**src/rtl/ram_sdp_be.sv**
```systemverilog
// Simple-dual-port RAM with byte-lane write enables, 1- or 2-cycle read latency,
// selectable read/write collision policy, out-of-range flags and a sequential clear engine.
module ram_sdp_be #(
    parameter int ADDR_W   = 4,
    parameter int DEPTH    = 12,
    parameter int WIDTH    = 32,
    parameter int BYTE_W   = 8,
    parameter int RD_LAT   = 1,
    parameter int WR_FIRST = 1
) (
    input  logic                      clk,
    input  logic                      rst,
    input  logic                      clr_req,
    output logic                      busy,
    input  logic                      wr_en,
    input  logic [ADDR_W-1:0]         wr_addr,
    input  logic [WIDTH/BYTE_W-1:0]   wr_be,
    input  logic [WIDTH-1:0]          wr_data,
    output logic                      wr_err,
    input  logic                      rd_en,
    input  logic [ADDR_W-1:0]         rd_addr,
    output logic [WIDTH-1:0]          rd_data,
    output logic                      rd_valid,
    output logic                      rd_err
);

    localparam int NB = WIDTH / BYTE_W;
    localparam logic [ADDR_W:0]   DEPTH_L   = (ADDR_W + 1)'(DEPTH);
    localparam logic [ADDR_W-1:0] LAST_ADDR = ADDR_W'(DEPTH - 1);

    typedef enum logic {
        ST_CLEAR = 1'b0,
        ST_READY = 1'b1
    } state_t;

    function automatic logic [WIDTH-1:0] merge_lanes(
        input logic [WIDTH-1:0] old_word,
        input logic [WIDTH-1:0] new_word,
        input logic [NB-1:0]    be
    );
        logic [WIDTH-1:0] res;
        res = old_word;
        for (int k = 0; k < NB; k++) begin
            if (be[k]) begin
                res[k*BYTE_W +: BYTE_W] = new_word[k*BYTE_W +: BYTE_W];
            end else begin
                res[k*BYTE_W +: BYTE_W] = old_word[k*BYTE_W +: BYTE_W];
            end
        end
        return res;
    endfunction

    logic [WIDTH-1:0] mem [DEPTH];

    state_t            state_r, state_s;
    logic [ADDR_W-1:0] ptr_r, ptr_s;
    logic              busy_r;
    logic              wr_err_r;

    logic              ready_s;
    logic              wr_in_s, rd_in_s;
    logic              wr_ok_s, wr_bad_s, rd_acc_s;
    logic [ADDR_W-1:0] wr_idx_s, rd_idx_s;
    logic [WIDTH-1:0]  wr_word_s, rd_word_s;

    logic              valid1_r, err1_r;
    logic [WIDTH-1:0]  data1_r;

    // Request qualification; out-of-range addresses are steered to word 0 so the array is never over-indexed.
    always_comb begin
        ready_s  = (state_r == ST_READY);
        wr_in_s  = ({1'b0, wr_addr} < DEPTH_L);
        rd_in_s  = ({1'b0, rd_addr} < DEPTH_L);
        wr_ok_s  = ready_s && wr_en && wr_in_s;
        wr_bad_s = ready_s && wr_en && !wr_in_s;
        rd_acc_s = ready_s && rd_en;
        wr_idx_s = wr_in_s ? wr_addr : '0;
        rd_idx_s = rd_in_s ? rd_addr : '0;
        wr_word_s = merge_lanes(mem[wr_idx_s], wr_data, wr_be);
    end

    // Read word selection, including the same-address collision bypass.
    always_comb begin
        rd_word_s = '0;
        if (!rd_in_s) begin
            rd_word_s = '0;
        end else if ((WR_FIRST != 0) && wr_ok_s && (wr_addr == rd_addr)) begin
            rd_word_s = wr_word_s;
        end else begin
            rd_word_s = mem[rd_idx_s];
        end
    end

    // Clear-engine next state: walk every word once, then serve traffic until a clear request.
    always_comb begin
        state_s = state_r;
        ptr_s   = ptr_r;
        case (state_r)
            ST_CLEAR: begin
                if (ptr_r == LAST_ADDR) begin
                    state_s = ST_READY;
                    ptr_s   = '0;
                end else begin
                    state_s = ST_CLEAR;
                    ptr_s   = ptr_r + ADDR_W'(1);
                end
            end
            ST_READY: begin
                if (clr_req) begin
                    state_s = ST_CLEAR;
                    ptr_s   = '0;
                end else begin
                    state_s = ST_READY;
                    ptr_s   = ptr_r;
                end
            end
            default: begin
                state_s = ST_CLEAR;
                ptr_s   = '0;
            end
        endcase
    end

    // Control state, busy flag and write-error pulse.
    always_ff @(posedge clk or negedge rst) begin
        if (!rst) begin
            state_r  <= ST_CLEAR;
            ptr_r    <= '0;
            busy_r   <= 1'b1;
            wr_err_r <= 1'b0;
        end else begin
            state_r  <= state_s;
            ptr_r    <= ptr_s;
            busy_r   <= (state_s == ST_CLEAR);
            wr_err_r <= wr_bad_s;
        end
    end

    // Storage array; no reset here, the clear engine owns zeroing.
    always_ff @(posedge clk) begin
        if (state_r == ST_CLEAR) begin
            mem[ptr_r] <= '0;
        end else if (wr_ok_s) begin
            mem[wr_idx_s] <= wr_word_s;
        end
    end

    // First read stage; data is held between accepted reads.
    always_ff @(posedge clk or negedge rst) begin
        if (!rst) begin
            valid1_r <= 1'b0;
            err1_r   <= 1'b0;
            data1_r  <= '0;
        end else begin
            valid1_r <= rd_acc_s;
            err1_r   <= rd_acc_s && !rd_in_s;
            if (rd_acc_s) begin
                data1_r <= rd_word_s;
            end
        end
    end

    generate
        if (RD_LAT == 2) begin : g_lat2
            logic             valid2_r, err2_r;
            logic [WIDTH-1:0] data2_r;

            // Second read stage, advancing only on valid data so the output holds otherwise.
            always_ff @(posedge clk or negedge rst) begin
                if (!rst) begin
                    valid2_r <= 1'b0;
                    err2_r   <= 1'b0;
                    data2_r  <= '0;
                end else begin
                    valid2_r <= valid1_r;
                    err2_r   <= err1_r;
                    if (valid1_r) begin
                        data2_r <= data1_r;
                    end
                end
            end

            assign rd_valid = valid2_r;
            assign rd_err   = err2_r;
            assign rd_data  = data2_r;
        end else begin : g_lat1
            assign rd_valid = valid1_r;
            assign rd_err   = err1_r;
            assign rd_data  = data1_r;
        end
    endgenerate

    assign busy   = busy_r;
    assign wr_err = wr_err_r;

endmodule

```
**config.mk**
```make
export PLATFORM = asap7
export DESIGN_NAME = ram_sdp_be
export DESIGN_NICKNAME = d
export VERILOG_FILES = /design/src/rtl/ram_sdp_be.sv
export SDC_FILE = /design/constraint.sdc
export NUM_CORES = 1
export LEC_CHECK = 0
export ABC_AREA = 0
export BUFFER_PORTS_ARGS = -buffer_cell BUFx2_ASAP7_75t_R
export CORE_ASPECT_RATIO = 1.25
export CORE_MARGIN = 3
export CORE_UTILIZATION = 42
export CORNER = BC
export CTS_CLUSTER_DIAMETER = 30
export CTS_CLUSTER_SIZE = 12
export DETAILED_ROUTE_END_ITERATION = 6
export HOLD_SLACK_MARGIN = 12.0
export PLACE_DENSITY_LB_ADDON = 0.25
export RECOVER_POWER = 50
export SETUP_SLACK_MARGIN = 15.0
export SLEW_MARGIN = 20
export SYNTH_ARGS = -nofsm -noshare
export SYNTH_HDL_FRONTEND = slang
export SYNTH_SLANG_ARGS = --single-unit
```
**constraint.sdc**
```tcl
# times in ps, capacitances in fF
create_clock -name clk -period 670 [get_ports clk]
set_input_delay 67 -clock clk [delete_from_list [all_inputs] [get_ports clk]]
set_output_delay 67 -clock clk [all_outputs]
set_load 0.5 [all_outputs]
```
**asap7_excerpts/config.mk**
```make
# Some lines of asap7/config.mk
# The design's config.mk overrides what is set with ?=.
export DONT_USE_CELLS          = *x1p*_ASAP7* *xp*_ASAP7*
export DONT_USE_CELLS          += SDF* ICG*
export IO_PLACER_H             ?= M4
export IO_PLACER_V             ?= M5
export MIN_ROUTING_LAYER       ?= M2
export MIN_CLK_ROUTING_LAYER   ?= M4
export MAX_ROUTING_LAYER       ?= M7
```
**asap7_excerpts/tech.lef**
```lef
# Some lines of asap7/lef/asap7_tech_1x_201209.lef
LAYER M2
  TYPE ROUTING ;
  DIRECTION HORIZONTAL ;
  WIDTH 0.018 ;
  PITCH 0.045 0.036 ;
END M2
LAYER M3
  TYPE ROUTING ;
  DIRECTION VERTICAL ;
  PITCH 0.036 ;
  WIDTH 0.018 ;
END M3
LAYER M4
  TYPE ROUTING ;
  DIRECTION HORIZONTAL ;
  PITCH 0.048 ;
  WIDTH 0.024 ;
END M4
LAYER M5
  TYPE ROUTING ;
  DIRECTION VERTICAL ;
  PITCH 0.048 ;
  WIDTH 0.024 ;
END M5
LAYER M6
  TYPE ROUTING ;
  DIRECTION HORIZONTAL ;
  PITCH 0.064 ;
  WIDTH 0.032 ;
END M6
LAYER M7
  TYPE ROUTING ;
  DIRECTION VERTICAL ;
  PITCH 0.064 ;
  WIDTH 0.032 ;
  TYPE ROUTING ;
  DIRECTION VERTICAL ;
END M7
# Some lines of asap7/lef/asap7sc7p5t_28_R_1x_220121a.lef
SITE asap7sc7p5t
  CLASS CORE ;
  SIZE 0.054 BY 0.270 ;
END asap7sc7p5t
```
**asap7_excerpts/setRC.tcl**
```tcl
# Some lines of asap7/setRC.tcl
# Resistance in kohm and capacitance in fF, per um of wire. Final timing uses extracted values instead.
set_layer_rc -layer M2 -resistance 4.62311E-02 -capacitance 1.84542E-01
set_layer_rc -layer M3 -resistance 3.63251E-02 -capacitance 1.53955E-01
set_layer_rc -layer M4 -resistance 2.03083E-02 -capacitance 1.89434E-01
set_layer_rc -layer M5 -resistance 1.93005E-02 -capacitance 1.71593E-01
set_layer_rc -layer M6 -resistance 1.18619E-02 -capacitance 1.76146E-01
set_layer_rc -layer M7 -resistance 1.25311E-02 -capacitance 1.47030E-01
set_wire_rc -signal -resistance 3.23151E-02 -capacitance 1.73323E-01
set_wire_rc -clock -resistance 5.13971E-02 -capacitance 1.44549E-01
```
**asap7_excerpts/cells.lib**
```liberty
/* Excerpt of the cell library that the flow read, with its values unchanged. Cells: for some kinds
   of gate, the type with the most instances after synthesis of the first run. It also covers part
   of the worst setup path after layout of the first run. Some of that path's arcs have their delay
   table, with only the index points near the path's slews and loads. Of an arc's conditions, only
   those that set its delay on the path are kept. The other tables are samples, cut to their first
   index points. Units and nominal conditions, the same in each file, are given once. Everything
   else is left out. */
/* asap7/lib/NLDM/asap7sc7p5t_AO_RVT_FF_nldm_211120.lib.gz */
library (asap7sc7p5t_AO_RVT_FF_nldm_211120) {
  delay_model : table_lookup;
  capacitive_load_unit (1,ff);
  leakage_power_unit : "1pW";
  time_unit : "1ps";
  voltage_unit : "1V";
  input_threshold_pct_fall : 50;
  input_threshold_pct_rise : 50;
  nom_temperature : 0;
  nom_voltage : 0.77;
  output_threshold_pct_fall : 50;
  output_threshold_pct_rise : 50;
  slew_lower_threshold_pct_fall : 10;
  slew_lower_threshold_pct_rise : 10;
  slew_upper_threshold_pct_fall : 90;
  slew_upper_threshold_pct_rise : 90;
  operating_conditions (PVT_0P77V_0C) {
    process : 1;
    temperature : 0;
    voltage : 0.77;
  }
  lu_table_template (delay_template_7x7_x1) {
    variable_1 : input_net_transition;
    variable_2 : total_output_net_capacitance;
  }
  cell (AO21x1_ASAP7_75t_R) {
    area : 0.08748;
    leakage_power () {
      value : 82.0151;
    }
    pin (Y) {
      direction : output;
      function : "(A1 * A2) + (B)";
    }
    pin (A1) {
      direction : input;
      capacitance : 0.620008;
    }
    pin (A2) {
      direction : input;
      capacitance : 0.634173;
    }
    pin (B) {
      direction : input;
      capacitance : 0.634463;
    }
  }
  cell (AO33x2_ASAP7_75t_R) {
    area : 0.1458;
    pin (Y) {
      direction : output;
      function : "(A1 * A2 * A3) + (B1 * B2 * B3)";
      timing () {
        related_pin : "B1";
        timing_sense : positive_unate;
        timing_type : combinational;
        when : "(A1 * A2 * !A3 * B2 * B3)";
        cell_rise (delay_template_7x7_x1) {
          index_1 ("80, 160, 320");
          index_2 ("2.88, 5.76, 11.52");
          values ( \
            "39.7552, 45.0652, 54.041", \
            "47.9488, 53.4405, 62.4937", \
            "57.3947, 63.5194, 72.9348" \
          );
        }
      }
    }
    pin (A1) {
      direction : input;
      capacitance : 0.545852;
    }
    pin (A2) {
      direction : input;
      capacitance : 0.48147;
    }
    pin (A3) {
      direction : input;
      capacitance : 0.514887;
    }
    pin (B1) {
      direction : input;
      capacitance : 0.579361;
    }
    pin (B2) {
      direction : input;
      capacitance : 0.521092;
    }
    pin (B3) {
      direction : input;
      capacitance : 0.542474;
    }
  }
}
/* asap7/lib/NLDM/asap7sc7p5t_INVBUF_RVT_FF_nldm_220122.lib.gz */
library (asap7sc7p5t_INVBUF_RVT_FF_nldm_211120) {
  lu_table_template (delay_template_7x7_x1) {
    variable_1 : input_net_transition;
    variable_2 : total_output_net_capacitance;
  }
  cell (INVx1_ASAP7_75t_R) {
    area : 0.04374;
    leakage_power () {
      value : 32.6162;
    }
    pin (Y) {
      direction : output;
      function : "!A";
      timing () {
        related_pin : "A";
        timing_sense : negative_unate;
        timing_type : combinational;
        cell_rise (delay_template_7x7_x1) {
          index_1 ("20, 40, 80, 160");
          index_2 ("23.04, 46.08");
          values ( \
            "68.7532, 129.057", \
            "76.0423, 136.01", \
            "89.9615, 149.886", \
            "117.616, 178.899" \
          );
        }
      }
    }
    pin (A) {
      direction : input;
      capacitance : 0.683716;
    }
  }
}
/* asap7/lib/NLDM/asap7sc7p5t_OA_RVT_FF_nldm_211120.lib.gz */
library (asap7sc7p5t_OA_RVT_FF_nldm_211120) {
  lu_table_template (delay_template_7x7_x1) {
    variable_1 : input_net_transition;
    variable_2 : total_output_net_capacitance;
  }
  power_lut_template (power_template_7x7_x1) {
    variable_1 : input_transition_time;
    variable_2 : total_output_net_capacitance;
  }
  cell (OAI22x1_ASAP7_75t_R) {
    area : 0.1458;
    leakage_power () {
      value : 120.078;
    }
    pin (Y) {
      direction : output;
      function : "(!A1 * !A2) + (!B1 * !B2)";
      timing () {
        related_pin : "B1";
        timing_sense : negative_unate;
        timing_type : combinational;
        when : "(A1 * A2 * !B2)";
        cell_rise (delay_template_7x7_x1) {
          index_1 ("40, 80, 160, 320");
          index_2 ("0.72, 1.44");
          values ( \
            "15.2941, 17.7938", \
            "19.7736, 22.8673", \
            "26.6238, 30.4431", \
            "37.1931, 42.0847" \
          );
        }
      }
      internal_power () {
        related_pin : "B2";
        when : "(!A1 * A2 * !B1)";
        rise_power (power_template_7x7_x1) {
          index_1 ("5, 10");
          index_2 ("0.72, 1.44, 2.88");
          values ( \
            "0.504092, 0.50543, 0.508642", \
            "0.495454, 0.495867, 0.501509" \
          );
        }
      }
    }
    pin (A1) {
      direction : input;
      capacitance : 1.19764;
    }
    pin (A2) {
      direction : input;
      capacitance : 1.33519;
    }
    pin (B1) {
      direction : input;
      capacitance : 1.10439;
    }
    pin (B2) {
      direction : input;
      capacitance : 1.24926;
    }
  }
}
/* asap7/lib/NLDM/asap7sc7p5t_SIMPLE_RVT_FF_nldm_211120.lib.gz */
library (asap7sc7p5t_SIMPLE_RVT_FF_nldm_250407) {
  lu_table_template (delay_template_7x7) {
    variable_1 : input_net_transition;
    variable_2 : total_output_net_capacitance;
  }
  cell (AND2x2_ASAP7_75t_R) {
    area : 0.08748;
    pin (Y) {
      direction : output;
      function : "(A * B)";
      timing () {
        related_pin : "A";
        timing_sense : positive_unate;
        timing_type : combinational;
        cell_rise (delay_template_7x7) {
          index_1 ("20, 40");
          index_2 ("23.04, 46.08, 92.16");
          values ( \
            "47.51, 77.9639, 138.773", \
            "50.2666, 80.7151, 141.524" \
          );
        }
      }
    }
    pin (A) {
      direction : input;
      capacitance : 0.565527;
    }
    pin (B) {
      direction : input;
      capacitance : 0.577011;
    }
  }
  cell (AND3x1_ASAP7_75t_R) {
    area : 0.08748;
    pin (Y) {
      direction : output;
      function : "(A * B * C)";
      timing () {
        related_pin : "B";
        timing_sense : positive_unate;
        timing_type : combinational;
        cell_rise (delay_template_7x7) {
          index_1 ("80, 160, 320");
          index_2 ("23.04, 46.08");
          values ( \
            "87.5833, 147.897", \
            "93.4879, 153.993", \
            "102.407, 162.912" \
          );
        }
      }
    }
    pin (A) {
      direction : input;
      capacitance : 0.653322;
    }
    pin (B) {
      direction : input;
      capacitance : 0.612447;
    }
    pin (C) {
      direction : input;
      capacitance : 0.645417;
    }
  }
  cell (NAND2x1_ASAP7_75t_R) {
    area : 0.08748;
    pin (Y) {
      direction : output;
      function : "(!A) + (!B)";
      timing () {
        related_pin : "B";
        timing_sense : negative_unate;
        timing_type : combinational;
        cell_fall (delay_template_7x7) {
          index_1 ("80, 160, 320");
          index_2 ("11.52, 23.04, 46.08");
          values ( \
            "48.427, 73.4517, 119.847", \
            "61.8858, 94.5008, 144.766", \
            "77.6413, 121.129, 186.739" \
          );
        }
      }
    }
    pin (A) {
      direction : input;
      capacitance : 1.07898;
    }
    pin (B) {
      direction : input;
      capacitance : 1.08055;
    }
  }
}
/* asap7/lib/NLDM/asap7sc7p5t_SEQ_RVT_FF_nldm_220123.lib */
library (asap7sc7p5t_SEQ_RVT_FF_nldm_220123) {
  lu_table_template (delay_template_7x7) {
    variable_1 : input_net_transition;
    variable_2 : total_output_net_capacitance;
  }
  power_lut_template (passive_power_template_7x1) {
    variable_1 : input_transition_time;
  }
  cell (DFFASRHQNx1_ASAP7_75t_R) {
    area : 0.37908;
    pin (QN) {
      direction : output;
      function : "IQN";
      timing () {
        related_pin : "CLK";
        timing_sense : non_unate;
        timing_type : rising_edge;
        cell_fall (delay_template_7x7) {
          index_1 ("10, 20");
          index_2 ("5.76, 11.52, 23.04");
          values ( \
            "57.9249, 73.4601, 101.169", \
            "60.73, 76.2625, 103.966" \
          );
        }
      }
    }
    pin (CLK) {
      direction : input;
      capacitance : 0.503152;
    }
    pin (D) {
      direction : input;
      capacitance : 0.623429;
    }
    pin (RESETN) {
      direction : input;
      capacitance : 0.802909;
    }
    pin (SETN) {
      direction : input;
      capacitance : 1.16446;
    }
    ff (IQN,IQNN) {
      clear : "!SETN";
      clocked_on : "CLK";
      next_state : "!D";
      preset : "!RESETN";
    }
  }
  cell (DFFHQNx1_ASAP7_75t_R) {
    area : 0.2916;
    leakage_power () {
      value : 150.698;
    }
    pin (QN) {
      direction : output;
      function : "IQN";
    }
    pin (CLK) {
      direction : input;
      capacitance : 0.52201;
      internal_power () {
        when : "(!D * !QN)";
        fall_power (passive_power_template_7x1) {
          index_1 ("5, 10");
          values ( \
            "0.729938, 0.724046" \
          );
        }
      }
    }
    pin (D) {
      direction : input;
      capacitance : 0.62135;
    }
    ff (IQN,IQNN) {
      clocked_on : "CLK";
      next_state : "!D";
    }
  }
}
```
After elaboration in Yosys (flattened, before gate mapping)
Memories as Yosys holds them, arrays and structs flattened.
Cells that the tools add are included.
{"block": "totals", "inputBits": 49, "memories": 1, "ramBits": 384, "word_cells": 46, "register_bits": 41, "output_inout_bits": 36}
{"memory": "mem", "words": 12, "word_bits": 32, "read_ports": 2, "rd_clocked_by_memory_dff": 0, "wr": 1, "line": "53", "text": "logic [WIDTH-1:0] mem [DEPTH];"}
{"block": "classes", "eq_ne": 3, "muxes": 21, "reduce_logical": 9, "bitwise_logic": 2, "magnitude_cmp": 2, "addsub": 1}
{"cell": "$mux W32", "count": 3}
{"cell": "$mux W8", "count": 4}
{"cell": "$reduce_or A32 Y1", "count": 1}
{"cell": "$mux W4", "count": 5}
{"cell": "$lt A4 B4 Y1 const B", "count": 2}
{"cell": "$pmux W4 S2", "count": 1}
{"cell": "$mux W1", "count": 7}
{"cell": "$logic_and A1 B1 Y1", "count": 6}
{"cell": "$add A4 B1 Y4 const B", "count": 1}
{"cell": "$eq A4 B4 Y1", "count": 1}
{"cell": "$eq A4 B4 Y1 const B", "count": 1}
{"cell": "$logic_not A1 Y1", "count": 2}
{"cell": "$ne A2 B2 Y1 const B", "count": 1}
{"cell": "$not A1 Y1", "count": 2}
{"cell": "$pmux W1 S2", "count": 1}

Longest topological paths before layout
Gate-level depths: netlist of the first run.
{"block": "logic_depth", "word_depth": 7, "ltp_mapped": 10, "ltp_nobuf": 6}

Worst setup path before layout of the first run
Ideal clock, no wire load.
{"block": "synth_timing", "path_type": "input port to flip-flop", "startpoint": "in rd_addr[2]", "endpoint": "reg data1_r[0], in the netlist rd_data[0]", "path_buffers": 3, "setup_ps": 15.0, "arrival_time_ps": 242.5, "path_stages": 9, "t_required_ps": 655.0, "slack_ps": 412.5, "path_cell_list": "BUFx3 > XNOR2x2 > AND4x2 > AND2x4 > BUFx3 > BUFx3 > NOR2x1 > AO32x1 > AOI21x1"}
{"block": "synth_via", "elab_chain_len": 5, "elab_cells_between_ends": 7, "classes_between": "order compare (1); eq/ne (1); mux (3); reduce/logical (1); memory (1)"}
{"item": "start: declaration", "line": "21", "text": "input logic [ADDR_W-1:0] rd_addr,"}
{"item": "$lt A4 B4 Y1", "line": "73", "text": "rd_in_s = ({1'b0, rd_addr} < DEPTH_L);"}
{"item": "$mux W4", "line": "78", "text": "rd_idx_s = rd_in_s ? rd_addr : '0;"}
{"item": "$mem_v2 Z12 W32"}
{"item": "$mux W32", "line": "87", "text": "end else if ((WR_FIRST != 0) && wr_ok_s && (wr_addr == rd_addr)) begin"}
{"item": "$mux W32 (*)", "line": "85", "text": "if (!rd_in_s) begin"}
{"item": "end signal: assignment", "line": "158", "text": "data1_r <= rd_word_s;"}
{"item": "end: declaration", "line": "67", "text": "logic [WIDTH-1:0] data1_r;"}
Mark *: on every way between the ends. The rest lies on a longest branch, timed or not.
A chain may end at the register's enable or synchronous reset.

Worst setup path after layout of the first run
{"block": "layout_timing", "startpoint": "reg state_r, in the netlist ready_s", "endpoint": "mem mem[5][17]"}
{"block": "layout_via", "elab_chain_len": 7, "elab_cells_between_ends": 10, "classes_between": "mux (7); reduce/logical (3)"}
{"item": "start: declaration", "line": "55", "text": "state_t state_r, state_s;"}
{"item": "start signal: assignment", "line": "132", "text": "state_r <= state_s;"}
{"item": "$logic_and A1 B1 Y1 (2 in a row)", "line": "74", "text": "wr_ok_s = ready_s && wr_en && wr_in_s;"}
{"item": "$mux W1", "line": "143", "text": "end else if (wr_ok_s) begin"}
{"item": "$mux W1", "line": "141", "text": "if (state_r == ST_CLEAR) begin"}
{"item": "$mux W1 (implied by the code)", "line": "144", "text": "mem[wr_idx_s] <= wr_word_s;"}
{"item": "$reduce_or A32 Y1 (no source line)"}
{"item": "$mux W32 (no source line), or another cell as far along"}
{"item": "end: declaration", "line": "53"}
Several ways; a longest one is shown, not always the timed one.

Cells and area after synthesis of the first run, for the excerpt's cell types
{"lib_cell": "DFFHQNx1", "count": 384, "total_area_um2": 111.974}
{"lib_cell": "INVx1", "count": 265, "total_area_um2": 11.591}
{"lib_cell": "AO21x1", "count": 252, "total_area_um2": 22.045}
{"lib_cell": "OAI22x1", "count": 182, "total_area_um2": 26.536}
{"lib_cell": "AND2x2", "count": 133, "total_area_um2": 11.635}
{"lib_cell": "AND3x1", "count": 122, "total_area_um2": 10.673}
{"lib_cell": "NAND2x1", "count": 65, "total_area_um2": 5.686}
{"lib_cell": "DFFASRHQNx1", "count": 41, "total_area_um2": 15.542}
{"lib_cell": "AO33x2", "count": 1, "total_area_um2": 0.146}
{"lib_cell": "types not in the excerpt (34)", "count": 1047, "total_area_um2": 125.738}
{"lib_cell": "total", "count": 2492, "total_area_um2": 341.566}

Slew, load and delay along the final worst setup path of the first run
Extracted parasitics: loads include the wires, and delays are computed at the effective capacitance, not at the whole load.
{"block": "layout_launch", "path_type": "flip-flop to flip-flop", "launch_clk_at_ps": 71.2}
{"lib_cell": "DFFASRHQNx1", "arc": "CLK->QN", "edges": "rise->fall", "input_wire_delay_ps": 0.0, "input_slew_ps": 11.2, "fanout": 9, "load_cap_fF": 7.48, "arc_delay_ps": 62.4}
{"lib_cell": "INVx1", "arc": "A->Y", "edges": "fall->rise", "input_wire_delay_ps": 0.9, "input_slew_ps": 50.9, "fanout": 26, "load_cap_fF": 28.43, "arc_delay_ps": 90.7}
{"lib_cell": "AND3x1", "arc": "B->Y", "edges": "rise->rise", "input_wire_delay_ps": 2.2, "input_slew_ps": 183.0, "fanout": 20, "load_cap_fF": 25.94, "arc_delay_ps": 98.5}
{"lib_cell": "AO33x2", "arc": "B1->Y", "edges": "rise->rise", "input_wire_delay_ps": 1.6, "input_slew_ps": 168.3, "fanout": 8, "load_cap_fF": 6.94, "arc_delay_ps": 55.4}
{"lib_cell": "AND2x2", "arc": "A->Y", "edges": "rise->rise", "input_wire_delay_ps": 1.3, "input_slew_ps": 32.0, "fanout": 33, "load_cap_fF": 56.32, "arc_delay_ps": 85.3}
{"lib_cell": "NAND2x1", "arc": "B->Y", "edges": "rise->fall", "input_wire_delay_ps": 12.7, "input_slew_ps": 190.7, "fanout": 15, "load_cap_fF": 24.01, "arc_delay_ps": 99.5}
{"lib_cell": "OAI22x1", "arc": "B1->Y", "edges": "fall->rise", "input_wire_delay_ps": 6.3, "input_slew_ps": 150.1, "fanout": 1, "load_cap_fF": 0.67, "arc_delay_ps": 25.5}
{"block": "layout_capture", "arrival_time_ps": 613.5, "t_required_ps": 724.6, "slack_ps": 111.1}

==> tab_implementation.tex, run 1 <==
\begin{tabular}{lr}
\hline
Metric & Value \\
\hline
\multicolumn{2}{l}{\textbf{Synth}} \\
Most used flip-flop cell after synthesis & DFFHQNx1\_ASAP7\_75t\_R \\
Commonest cells post-synth & 384 x DFFHQNx1\_ASAP7\_75t\_R, 265 x INVx1\_ASAP7\_75t\_R, 252 x AO21x1\_ASAP7\_75t\_R, 182 x OAI22x1\_ASAP7\_75t\_R, 161 x AO22x1\_ASAP7\_75t\_R \\
Post-Syn Area & 342 µm² \\
Adder-cell area share of the yosys netlist & 0 \\
Synthesized area per cell & 0.137 µm² \\
Xor-xnor portion of the synthesized cell area & 0.00235 \\
Biggest area consumer among synthesized cells & DFFHQNx1\_ASAP7\_75t\_R \\
Synthesized-area fraction occupied by ao, oa, aoi and oai cells & 0.386 \\
Fraction of synthesized cell area taken by the top area cell type & 0.328 \\
Yosys warning total & 1 \\
\#FFs+latches synth & 425 \\
Library cell with the highest instance count after synthesis & DFFHQNx1\_ASAP7\_75t\_R \\
Post-synthesis cell type count & 43 \\
Cells taking the most area after synthesis & DFFHQNx1\_ASAP7\_75t\_R 33\%, OAI22x1\_ASAP7\_75t\_R 7.8\%, AO21x1\_ASAP7\_75t\_R 6.5\% \\
Gate Count Post-Synth & 2492 \\
Async set or reset register ratio after synthesis & 0.0965 \\
Share of the yosys chip area belonging to registers & 0.373 \\
Main combinational cell family by area after synthesis & compound AO/OA/AOI/OAI gates \\
Fraction of the mapped netlist area in simple logic gates & 0.138 \\
\multicolumn{2}{l}{\textbf{Worst hold path}} \\
Capture endpoint of the worst hold path & wr\_err\$\_DFF\_PN0\_ \\
Cell depth of the worst min-delay path & 3 \\
Source of the worst hold timing path & wr\_en \\
Hold crit path type & input port to flop \\
\multicolumn{2}{l}{\textbf{Placed design}} \\
Final GP Congestion & 0.577 \\
IO Port Bufs & 84 \\
Placed Instance Area & 337 µm² \\
Dpl hpwl & 6600 µm \\
Worst setup slack after placement & 186 ps \\
\multicolumn{2}{l}{\textbf{STA}} \\
Final setup skew & 6.73 ps \\
Period utilization & 0.834 \\
Final setup fails & 0 \\
Transition time at the pin with the least slew margin & 256 ps \\
Least setup slack across all paths after layout & 111 ps \\
Fmax achieved & 1790 MHz \\
Worst slew slack as a fraction of its limit & 0.201 \\
RSZ-0062 raised after global routing & false \\
Minimum hold slack & 22.0 ps \\
Fin crit period & 559 ps \\
Final number of max-transition violations & 0 \\
Hold Vio Cnt, Final & 0 \\
Summed negative setup slack over all endpoints & 0 ps \\
\multicolumn{2}{l}{\textbf{Drt}} \\
Wire length on M2 & 3630 µm \\
Routed via count & 26827 \\
Drt first-iter violations & 715 \\
M3 wire len & 5680 µm \\
Number of antenna-violating nets in the routed design & 0 \\
Pre-Repair DR Iteration Count & 4 \\
WL/cell & 4.12 µm \\
M4 wirelength from detailed routing & 1470 µm \\
Mean number of vias per cell & 9.83 \\
DRC violation count after routing & 0 \\
Top sig layer & M6 \\
Routed wire length & 11200 µm \\
\multicolumn{2}{l}{\textbf{Critical path}} \\
Kind of launch point of the worst setup path & flop \\
Endpoint of the most critical register-to-register path & mem[5][17]\$\_DFFE\_PP\_ \\
Arrival time at the worst endpoint & 613 ps \\
Sum of buffers and inverters on the critical path & 1 \\
Maximum single-stage delay on the critical path & 100 ps \\
Critical-path cell with the highest stage delay & NAND2x1\_ASAP7\_75t\_R \\
Type of element capturing the critical path & flop \\
Worst reg2reg setup slack & 111 ps \\
Required time of the critical path & 725 ps \\
Worst r2r src & ready\_s\$\_DFF\_PN0\_ \\
Worst setup path category & flop to flop \\
CP cell instances & INVx1 -> AND3x1 -> AO33x2 -> AND2x2 -> NAND2x1 -> OAI22x1 \\
Worst-path fanout max & 33 \\
Worst Reg2Reg Path Length in Cells & 6 \\
Top Family by Delay on Critical Path & simple AND/OR/NAND/NOR gates \\
\multicolumn{2}{l}{\textbf{Power}} \\
Peak ir drop on the vdd network & 3870 µV \\
Comb power frac & 0.274 \\
Power density cells & 10000 nW/µm² \\
Sequential power share & 0.453 \\
Fraction of power consumed by the clock network & 0.273 \\
Leakage dissipation & 0.202 µW \\
Switching power total & 1180 µW \\
Design internal power & 2350 µW \\
Net Sw Frac & 0.334 \\
\multicolumn{2}{l}{\textbf{Clocking}} \\
Clock network latency to the later pin of the worst-skew pair & 73 ps \\
Maximum number of buffers from clock root to sink & 3 \\
Worst-path clk slew & 11 ps \\
Buffer type at the clock tree root & BUFx8\_ASAP7\_75t\_R \\
TritonCTS clock tree & built \\
Post\_cts resized & 0 \\
Clock H-tree levels & 2 \\
Number of buffers inserted during clock tree synthesis & 41 \\
Num Clock Sinks & 425 \\
\multicolumn{2}{l}{\textbf{Global route}} \\
Pin count of the biggest net entering global routing & 86 \\
Total overflow reported by the global router & 0 \\
Global-route wire length before repair & 15500 µm \\
Overall routing resource usage & 0.107 \\
Via count of the first global-routing pass & 23178 \\
\multicolumn{2}{l}{\textbf{Floorplanning}} \\
Core Rows & 117 \\
DIE AREA & 1190 µm² \\
Die width & 31.5 µm \\
Number of top-level pins & 85 \\
Floorplan Core Area & 803 µm² \\
Effective utilization at floorplan & 0.425 \\
Die Ht & 37.9 µm \\
\multicolumn{2}{l}{\textbf{Finish}} \\
Area of all placed cells without fillers & 351 µm² \\
Diode count & 0 \\
Fraction of layout cells with a size suffix above 1 & 0.216 \\
Final layout net count & 2463 \\
Synthesis-to-finish area growth & 2.84\% \\
\multicolumn{2}{l}{\textbf{Run status}} \\
Run status & completed \\
\multicolumn{2}{l}{\textbf{Run}} \\
Number of max-capacitance violations reported & 0 \\
\hline
\end{tabular}
==> cell families after synthesis <==
group,Yosys count
other,1
AND/OR/NAND/NOR,519
XOR/XNOR,5
AO/OA/AOI/OAI,1013
flip-flops,425
buffers and inverters,529
==> worst max-delay path by stage <==
stage | startpoint | end | depth (start not counted)
3_3_place_gp | wr_addr[0] | mem[8][14]$_DFFE_PP_ | 6
4_1_cts | ready_s$_DFF_PN0_ | mem[5][4]$_DFFE_PP_ | 6
5_1_grt | ready_s$_DFF_PN0_ | mem[5][16]$_DFFE_PP_ | 6
2_1_floorplan | rd_addr[2] | rd_data[0]$_DFFE_PN0P_ | 9
3_5_place_dp | wr_addr[0] | mem[8][16]$_DFFE_PP_ | 6
6_report | ready_s$_DFF_PN0_ | mem[5][17]$_DFFE_PP_ | 6
==> layout make-up <==
class,instances,area [µm²]
clock buffer,64,14.1
clock inverter,1,0.117
fill,3973,452
inverter,267,11.7
multi-input combinational,1537,180
sequential,425,128
tap,293,8.54
tie,41,1.79
timing repair buffer,101,7.87
==> worst min-delay path, cell delays in order <==
cell and delay [ps]:
BUFx2_ASAP7_75t_R 11, BUFx2_ASAP7_75t_R 15, AND3x1_ASAP7_75t_R 12
==> power by group through the flow <==
stage          Combinational (µW)  Sequential [µW]  Clock [µW]
2_1_floorplan                 876             1600           0
3_3_place_gp                  939             1620           0
3_5_place_dp                  947             1620           0
4_1_cts                       950             1600         958
5_1_grt                       991             1610         989
6_report                      964             1600         963
==> flip-flops by register name, summed over array words and instances, names as in the netlist <==
register,flops
ready_s,1
ptr_r,4
rd_valid,1
mem,384
wr_err,1
rd_data,32
busy,1
rd_err,1
==> metrics by stage <==
step,power [µW],utilization,std cells
after global routing,3590,0.437,2729
after global placement,2560,0.420,2663
after CTS,3500,0.437,2729
final,3520,0.437,2729
after detailed placement,2570,0.420,2663
after floorplan,2470,-,2532
==> placed cells by master (no fill, tap or decap), types with 28 or more instances in the layout <==
cell and count:
AND2x2_ASAP7_75t_R 134, AND3x1_ASAP7_75t_R 121, AO21x1_ASAP7_75t_R 252, AO221x1_ASAP7_75t_R 91, AO222x2_ASAP7_75t_R 34, AO22x1_ASAP7_75t_R 161
AO22x2_ASAP7_75t_R 34, AOI211x1_ASAP7_75t_R 40, AOI21x1_ASAP7_75t_R 38, BUFx16f_ASAP7_75t_R 36, BUFx2_ASAP7_75t_R 109, DFFASRHQNx1_ASAP7_75t_R 41
DFFHQNx1_ASAP7_75t_R 384, INVx1_ASAP7_75t_R 265, NAND2x1_ASAP7_75t_R 65, NOR2x1_ASAP7_75t_R 95, OA211x2_ASAP7_75t_R 35, OA222x2_ASAP7_75t_R 30
OAI22x1_ASAP7_75t_R 182, OR2x2_ASAP7_75t_R 28, OR3x1_ASAP7_75t_R 33, TIEHIx1_ASAP7_75t_R 41
==> layer usage <==
metal  global-route usage  vias to the layer above
M1                      -                     8970
M2                  0.222                    15174
M3                  0.230                     2323
M4                 0.0351                      354
M5                 0.0297                        6
M6                      0                        0
M7                      0                        -
==> repair_timing <==
action / in CTS / in global routing
setup buffers: 0 / 0
hold endpoints to repair: 1 / 0
hold buffers: 1 / 0
Note: power is estimated with default switching activity, not from simulation.
==> run 2: changes to the inputs <==
==> constraint.sdc (replaced) <==
# times in ps, capacitances in fF
create_clock -name clk -period 450 [get_ports clk]
set_input_delay 45 -clock clk [delete_from_list [all_inputs] [get_ports clk]]
set_output_delay 45 -clock clk [all_outputs]
set_load 0.5 [all_outputs]
==> tab_implementation.tex, run 2 (synthesized netlist as in run 1, its figures left out) <==
\begin{tabular}{lr}
\hline
Metric & Value \\
\hline
\multicolumn{2}{l}{\textbf{Run status}} \\
Run status & completed \\
\multicolumn{2}{l}{\textbf{Power}} \\
Leakage dissipation & 0.205 µW \\
Overall power of the completed layout & 5280 µW \\
Peak ir drop on the vdd network & 5630 µV \\
Power density cells & 14900 nW/µm² \\
\multicolumn{2}{l}{\textbf{Floorplanning}} \\
DIE AREA & 1190 µm² \\
Floorplan Core Area & 803 µm² \\
Effective utilization at floorplan & 0.425 \\
Die width & 31.5 µm \\
Core Rows & 117 \\
Number of top-level pins & 85 \\
Die Ht & 37.9 µm \\
\multicolumn{2}{l}{\textbf{Placed design}} \\
Dpl hpwl & 7150 µm \\
Final GP Congestion & 0.596 \\
IO Port Bufs & 84 \\
Worst setup slack after placement & 103 ps \\
\multicolumn{2}{l}{\textbf{Clocking}} \\
Clock network latency to the later pin of the worst-skew pair & 74 ps \\
TritonCTS clock tree & built \\
Num Clock Sinks & 425 \\
Maximum number of buffers from clock root to sink & 3 \\
Buffer type at the clock tree root & BUFx8\_ASAP7\_75t\_R \\
Worst-path clk slew & 11 ps \\
Post\_cts resized & 0 \\
Post CTS Setup Buffer Count & 0 \\
Clock H-tree levels & 2 \\
Number of buffers inserted during clock tree synthesis & 41 \\
\multicolumn{2}{l}{\textbf{STA}} \\
Fin crit period & 376 ps \\
Final setup fails & 0 \\
RSZ-0062 raised after global routing & false \\
Least setup slack across all paths after layout & 73.6 ps \\
Hold Vio Cnt, Final & 0 \\
Transition time at the pin with the least slew margin & 218 ps \\
Fmax achieved & 2660 MHz \\
Worst slew slack as a fraction of its limit & 0.319 \\
Final number of max-transition violations & 0 \\
Summed negative setup slack over all endpoints & 0 ps \\
Final setup skew & 7.71 ps \\
Period utilization & 0.836 \\
\multicolumn{2}{l}{\textbf{Critical path}} \\
Kind of launch point of the worst setup path & flop \\
Worst-path fanout max & 25 \\
Required time of the critical path & 506 ps \\
Arrival time at the worst endpoint & 432 ps \\
Worst reg2reg setup slack & 74 ps \\
Worst setup path category & flop to flop \\
Type of element capturing the critical path & flop \\
\multicolumn{2}{l}{\textbf{Drt}} \\
Pre-Repair DR Iteration Count & 4 \\
Mean number of vias per cell & 9.77 \\
Drt first-iter violations & 702 \\
WL/cell & 4.20 µm \\
Wire length on M2 & 3670 µm \\
DRC violation count after routing & 0 \\
Routed wire length & 11600 µm \\
M4 wirelength from detailed routing & 1450 µm \\
M3 wire len & 5950 µm \\
Number of antenna-violating nets in the routed design & 0 \\
Routed via count & 27010 \\
\multicolumn{2}{l}{\textbf{Finish}} \\
Synthesis-to-finish area growth & 3.88\% \\
Final layout net count & 2501 \\
Most frequent cells in the layout & 384 x DFFHQNx1\_ASAP7\_75t\_R, 264 x INVx1\_ASAP7\_75t\_R, 252 x AO21x1\_ASAP7\_75t\_R \\
Largest Register & mem \\
Fraction of layout cells with a size suffix above 1 & 0.227 \\
Most common library cell in the layout ignoring fill and taps & DFFHQNx1\_ASAP7\_75t\_R \\
Number of flip-flops in the largest register & 384 \\
Diode count & 0 \\
\multicolumn{2}{l}{\textbf{Global route}} \\
Pin count of the biggest net entering global routing & 82 \\
Overall routing resource usage & 0.110 \\
Total overflow reported by the global router & 0 \\
Global-route wire length before repair & 15900 µm \\
Via count of the first global-routing pass & 23335 \\
\multicolumn{2}{l}{\textbf{Worst hold path}} \\
Hold crit path type & input port to async pin \\
\multicolumn{2}{l}{\textbf{Run}} \\
Number of max-capacitance violations reported & 0 \\
\hline
\end{tabular}
run 2: cell type report:
| cell class | instances | area, µm² |
|---|---|---|
| tap | 293 | 8.54 |
| clock buffer | 61 | 13.9 |
| timing repair buffer | 139 | 11.5 |
| fill | 3968 | 449 |
| multi-input combinational | 1537 | 179 |
| sequential | 425 | 128 |
| tie | 41 | 1.79 |
| clock inverter | 3 | 0.408 |
| inverter | 267 | 11.8 |
run 2: where the power goes:
group / switching [µW] / total, µW / internal [µW]
clock network: 600 / 1440 / 843
logic: 829 / 1450 / 625
registers: 348 / 2390 / 2040
total: 1780 / 5280 / 3510
run 2: repair_timing:
item / 4_1_cts / 5_1_grt
setup endpoints to repair: 0 / 0
endpoints found under the hold margin: 14 / 0
hold buffers: 6 / 0
run 2: through the flow:
step | area (µm²) | cells | utilization | hold slack (ps)
finish | 355 | 2766 | 0.442 | 17.9
global placement | 340 | 2696 | 0.424 | 35.5
floorplan | 343 | 2532 | - | 19.2
global route | 355 | 2766 | 0.442 | 15.9
CTS | 355 | 2766 | 0.442 | 14.4
detailed placement | 340 | 2696 | 0.424 | 35.7
run 2: worst paths after layout:
path                                                end                  from  depth (start not counted)
worst min-delay path            rd_data[26]$_DFFE_PN0P_                   rst                          2
max in group asynchronous                busy$_DFF_PN1_                   rst                          2
worst max register to register     mem[0][29]$_DFFE_PP_     ready_s$_DFF_PN0_                          7
min in group clk                       wr_err$_DFF_PN0_            wr_addr[3]                          4
worst max-delay path               mem[0][29]$_DFFE_PP_     ready_s$_DFF_PN0_                          7
worst min register to register     mem[0][12]$_DFFE_PP_  mem[0][12]$_DFFE_PP_                          1
run 2: per-layer routing:
| metal | part of all wire | global-route usage |
|---|---|---|
| M2 | 0.32 | 0.226 |
| M3 | 0.51 | 0.241 |
| M4 | 0.12 | 0.0321 |
| M5 | 0.046 | 0.0340 |
| M6 | 0.00026 | 0 |
| M7 | 0.00026 | 0.000278 |
run 2: worst max-delay path, cell delays in order, from the launching register on:
cell,delay [ps]
DFFASRHQNx1_ASAP7_75t_R,67
INVx4_ASAP7_75t_R,11
BUFx2_ASAP7_75t_R,49
AND3x1_ASAP7_75t_R,31
AO32x1_ASAP7_75t_R,50
AND2x2_ASAP7_75t_R,63
NAND2x2_ASAP7_75t_R,56
OAI22x1_ASAP7_75t_R,21
==> run 3: changes to the inputs <==
--- a/config.mk
+++ b/config.mk
@@ -5,7 +5,7 @@
 export SDC_FILE = /design/constraint.sdc
 export NUM_CORES = 1
 export LEC_CHECK = 0
-export ABC_AREA = 0
+export ABC_AREA = 1
 export BUFFER_PORTS_ARGS = -buffer_cell BUFx2_ASAP7_75t_R
 export CORE_ASPECT_RATIO = 1.25
 export CORE_MARGIN = 3
==> constraint.sdc (replaced) <==
# times in ps, capacitances in fF
create_clock -name clk -period 355 [get_ports clk]
set_input_delay 35.5 -clock clk [delete_from_list [all_inputs] [get_ports clk]]
set_output_delay 35.5 -clock clk [all_outputs]
set_load 0.5 [all_outputs]
==> tab_implementation.tex, run 3 <==
\begin{tabular}{lr}
\hline
Metric & Value \\
\hline
\multicolumn{2}{l}{\textbf{Finish}} \\
Final layout net count & 3819 \\
Synthesis-to-finish area growth & 6.15\% \\
Final std cells w/o fill & 4137 \\
Most frequent cells in the layout & 835 x AOI21x1\_ASAP7\_75t\_R, 513 x OAI21x1\_ASAP7\_75t\_R, 384 x DFFHQNx1\_ASAP7\_75t\_R \\
Area of all placed cells without fillers & 504 µm² \\
Diode count & 0 \\
Largest Register & mem \\
Number of flip-flops in the largest register & 384 \\
Most common library cell in the layout ignoring fill and taps & AOI21x1\_ASAP7\_75t\_R \\
Fraction of layout cells with a size suffix above 1 & 0.129 \\
\multicolumn{2}{l}{\textbf{Global route}} \\
Global-route wire length before repair & 21200 µm \\
Pin count of the biggest net entering global routing & 90 \\
Total overflow reported by the global router & 0 \\
Overall routing resource usage & 0.109 \\
Via count of the first global-routing pass & 31908 \\
\multicolumn{2}{l}{\textbf{Clocking}} \\
Clock H-tree levels & 2 \\
Maximum number of buffers from clock root to sink & 3 \\
Worst-path clk slew & 10 ps \\
Buffer type at the clock tree root & BUFx8\_ASAP7\_75t\_R \\
Number of buffers inserted during clock tree synthesis & 41 \\
Post CTS Setup Buffer Count & 0 \\
TritonCTS clock tree & built \\
Clock network latency to the later pin of the worst-skew pair & 77 ps \\
Num Clock Sinks & 425 \\
\multicolumn{2}{l}{\textbf{Synth}} \\
Async set or reset register ratio after synthesis & 0.0965 \\
Post-synthesis cell type count & 26 \\
\#FFs+latches synth & 425 \\
Most used flip-flop cell after synthesis & DFFHQNx1\_ASAP7\_75t\_R \\
Library cell with the highest instance count after synthesis & AOI21x1\_ASAP7\_75t\_R \\
Share of the yosys chip area belonging to registers & 0.268 \\
Gate Count Post-Synth & 3738 \\
Post-Syn Area & 475 µm² \\
Synthesized area per cell & 0.127 µm² \\
Fraction of synthesized cell area taken by the top area cell type & 0.236 \\
Cells taking the most area after synthesis & DFFHQNx1\_ASAP7\_75t\_R 24\%, AOI21x1\_ASAP7\_75t\_R 20\%, OAI21x1\_ASAP7\_75t\_R 13\% \\
Biggest area consumer among synthesized cells & DFFHQNx1\_ASAP7\_75t\_R \\
Yosys warning total & 1 \\
Commonest cells post-synth & 835 x AOI21x1\_ASAP7\_75t\_R, 513 x OAI21x1\_ASAP7\_75t\_R, 384 x DFFHQNx1\_ASAP7\_75t\_R, 363 x NOR2x1\_ASAP7\_75t\_R, 341 x BUFx2\_ASAP7\_75t\_R \\
\multicolumn{2}{l}{\textbf{Critical path}} \\
Maximum single-stage delay on the critical path & 49 ps \\
Sum of buffers and inverters on the critical path & 3 \\
Type of element capturing the critical path & flop \\
Kind of launch point of the worst setup path & flop \\
Required time of the critical path & 413 ps \\
Critical-path cell with the highest stage delay & BUFx4\_ASAP7\_75t\_R \\
Worst setup path category & flop to flop \\
Worst-path fanout max & 38 \\
Top Family by Delay on Critical Path & buffers and inverters \\
Worst r2r src & ready\_s\$\_DFF\_PN0\_ \\
CP cell instances & INVx3 -> NAND2x1 -> AO21x1 -> AOI21x1 -> INVx1 -> NOR3x2 -> BUFx4 -> AO21x1 -> OAI21x1 \\
Cell type with the highest occurrence count on the critical path & AO21x1\_ASAP7\_75t\_R \\
Critical path origin & ready\_s\$\_DFF\_PN0\_ \\
Arrival time at the worst endpoint & 399 ps \\
\multicolumn{2}{l}{\textbf{Floorplanning}} \\
Effective utilization at floorplan & 0.425 \\
Die Ht & 43.6 µm \\
Core Rows & 138 \\
Number of top-level pins & 85 \\
DIE AREA & 1570 µm² \\
Floorplan Core Area & 1120 µm² \\
Die width & 36.1 µm \\
\multicolumn{2}{l}{\textbf{Placed design}} \\
Dpl hpwl & 8580 µm \\
IO Port Bufs & 84 \\
Final GP Congestion & 0.577 \\
Number of placed cells counting well taps & 3936 \\
Placed Instance Area & 480 µm² \\
\multicolumn{2}{l}{\textbf{STA}} \\
Final number of max-transition violations & 0 \\
Summed negative setup slack over all endpoints & 0 ps \\
Fin crit period & 342 ps \\
RSZ-0062 raised after global routing & false \\
Transition time at the pin with the least slew margin & 239 ps \\
Final setup fails & 0 \\
Fmax achieved & 2930 MHz \\
Period utilization & 0.963 \\
Worst slew slack as a fraction of its limit & 0.253 \\
Final setup skew & 7.99 ps \\
Hold Vio Cnt, Final & 0 \\
\multicolumn{2}{l}{\textbf{Power}} \\
Sequential power share & 0.363 \\
Peak ir drop on the vdd network & 14100 µV \\
Net Sw Frac & 0.456 \\
Switching power total & 5380 µW \\
Design internal power & 6430 µW \\
Fraction of power consumed by the clock network & 0.161 \\
Comb power frac & 0.476 \\
Power density cells & 23400 nW/µm² \\
Leakage dissipation & 0.262 µW \\
\multicolumn{2}{l}{\textbf{Drt}} \\
Number of antenna-violating nets in the routed design & 0 \\
M4 wirelength from detailed routing & 1590 µm \\
Wire length on M2 & 5300 µm \\
Drt first-iter violations & 444 \\
WL/cell & 3.58 µm \\
M3 wire len & 7630 µm \\
Routed wire length & 14800 µm \\
DRC violation count after routing & 0 \\
Pre-Repair DR Iteration Count & 4 \\
Routed via count & 36950 \\
Mean number of vias per cell & 8.93 \\
\multicolumn{2}{l}{\textbf{Worst hold path}} \\
Source of the worst hold timing path & wr\_addr[2] \\
Hold crit path type & input port to flop \\
\multicolumn{2}{l}{\textbf{Run}} \\
Number of max-capacitance violations reported & 0 \\
\multicolumn{2}{l}{\textbf{Run status}} \\
Run status & completed \\
\hline
\end{tabular}
==> run 3: changes by cell type after synthesis, moves of 161 or more <==
cell | before | now
AOI21x1_ASAP7_75t_R | 38 | 835
OAI21x1_ASAP7_75t_R | 20 | 513
NOR2x1_ASAP7_75t_R | 95 | 363
AOI211x1_ASAP7_75t_R | 40 | 256
NAND2x1_ASAP7_75t_R | 65 | 276
BUFx2_ASAP7_75t_R | 158 | 341
OAI22x1_ASAP7_75t_R | 182 | 0
AO22x1_ASAP7_75t_R | 161 | 0
==> run 3: layout make-up <==
class                      count  area, µm²
clock buffer                  62       14.4
clock inverter                 2      0.262
fill                        5777        614
inverter                     223       9.91
multi-input combinational   2664        306
sequential                   425        128
tap                          346       10.1
tie                           41       1.79
timing repair buffer         374       34.0
==> run 3: cells by family after synthesis <==
logic type | synth area share
XOR/XNOR | 0.00135
AND/OR/NAND/NOR | 0.167
buffers and inverters | 0.0894
other | 0.0000920
flip-flops | 0.268
AO/OA/AOI/OAI | 0.474
==> run 3: worst register-to-register path: stages (launching register included) <==
cell and delay [ps]:
DFFASRHQNx1_ASAP7_75t_R 47, INVx3_ASAP7_75t_R 18, NAND2x1_ASAP7_75t_R 26, AO21x1_ASAP7_75t_R 33, AOI21x1_ASAP7_75t_R 27, INVx1_ASAP7_75t_R 41
NOR3x2_ASAP7_75t_R 22, BUFx4_ASAP7_75t_R 49, AO21x1_ASAP7_75t_R 55, OAI21x1_ASAP7_75t_R 6
==> run 3: stage by stage <==
stage | utilization | power (µW) | hold WS, ps | setup WS (ps)
after floorplan | - | 9060 | 9.71 | 95.5
after global placement | 0.429 | 9840 | 45.2 | 24.7
after detailed placement | 0.429 | 9890 | 46.0 | 25.0
after CTS | 0.451 | 11800 | 12.3 | 23.5
after global routing | 0.451 | 12200 | 13.3 | 10.4
final | 0.451 | 11800 | 17.8 | 13.2
==> run 3: final timing paths <==
path | end | slack (ps) | cells past startpoint
min in group asynchronous | rd_data[31]$_DFFE_PN0P_ | 23 | 5
max | mem[5][5]$_DFFE_PP_ | 13 | 9
max in group asynchronous | rd_data[23]$_DFFE_PN0P_ | 272 | 6
min | wr_err$_DFF_PN0_ | 18 | 4
max reg2reg | mem[5][5]$_DFFE_PP_ | 13 | 9
min reg2reg | mem[2][20]$_DFFE_PP_ | 46 | 3
==> run 3: timing repair <==
action	CTS	global route
hold buffers	136	0
hold endpoints to repair	112	0
resized for setup	0	6
setup endpoints to repair	0	52
==> run 3: power groups by stage <==
stage	Combinational [µW]	Sequential, µW	Clock (µW)
final	5630	4290	1900
after global routing	5850	4340	1960
after CTS	5610	4280	1900
after detailed placement	5550	4340	0
after global placement	5510	4330	0
after floorplan	4820	4240	0
==> run 3: routing by layer <==
metal | share of wire | vias up | track usage
M1 | - | 12865 | -
M2 | 0.36 | 21353 | 0.248
M3 | 0.52 | 2529 | 0.237
M4 | 0.11 | 201 | 0.0229
M5 | 0.020 | 2 | 0.0160
M6 | 0 | 0 | 0
M7 | 0 | - | 0
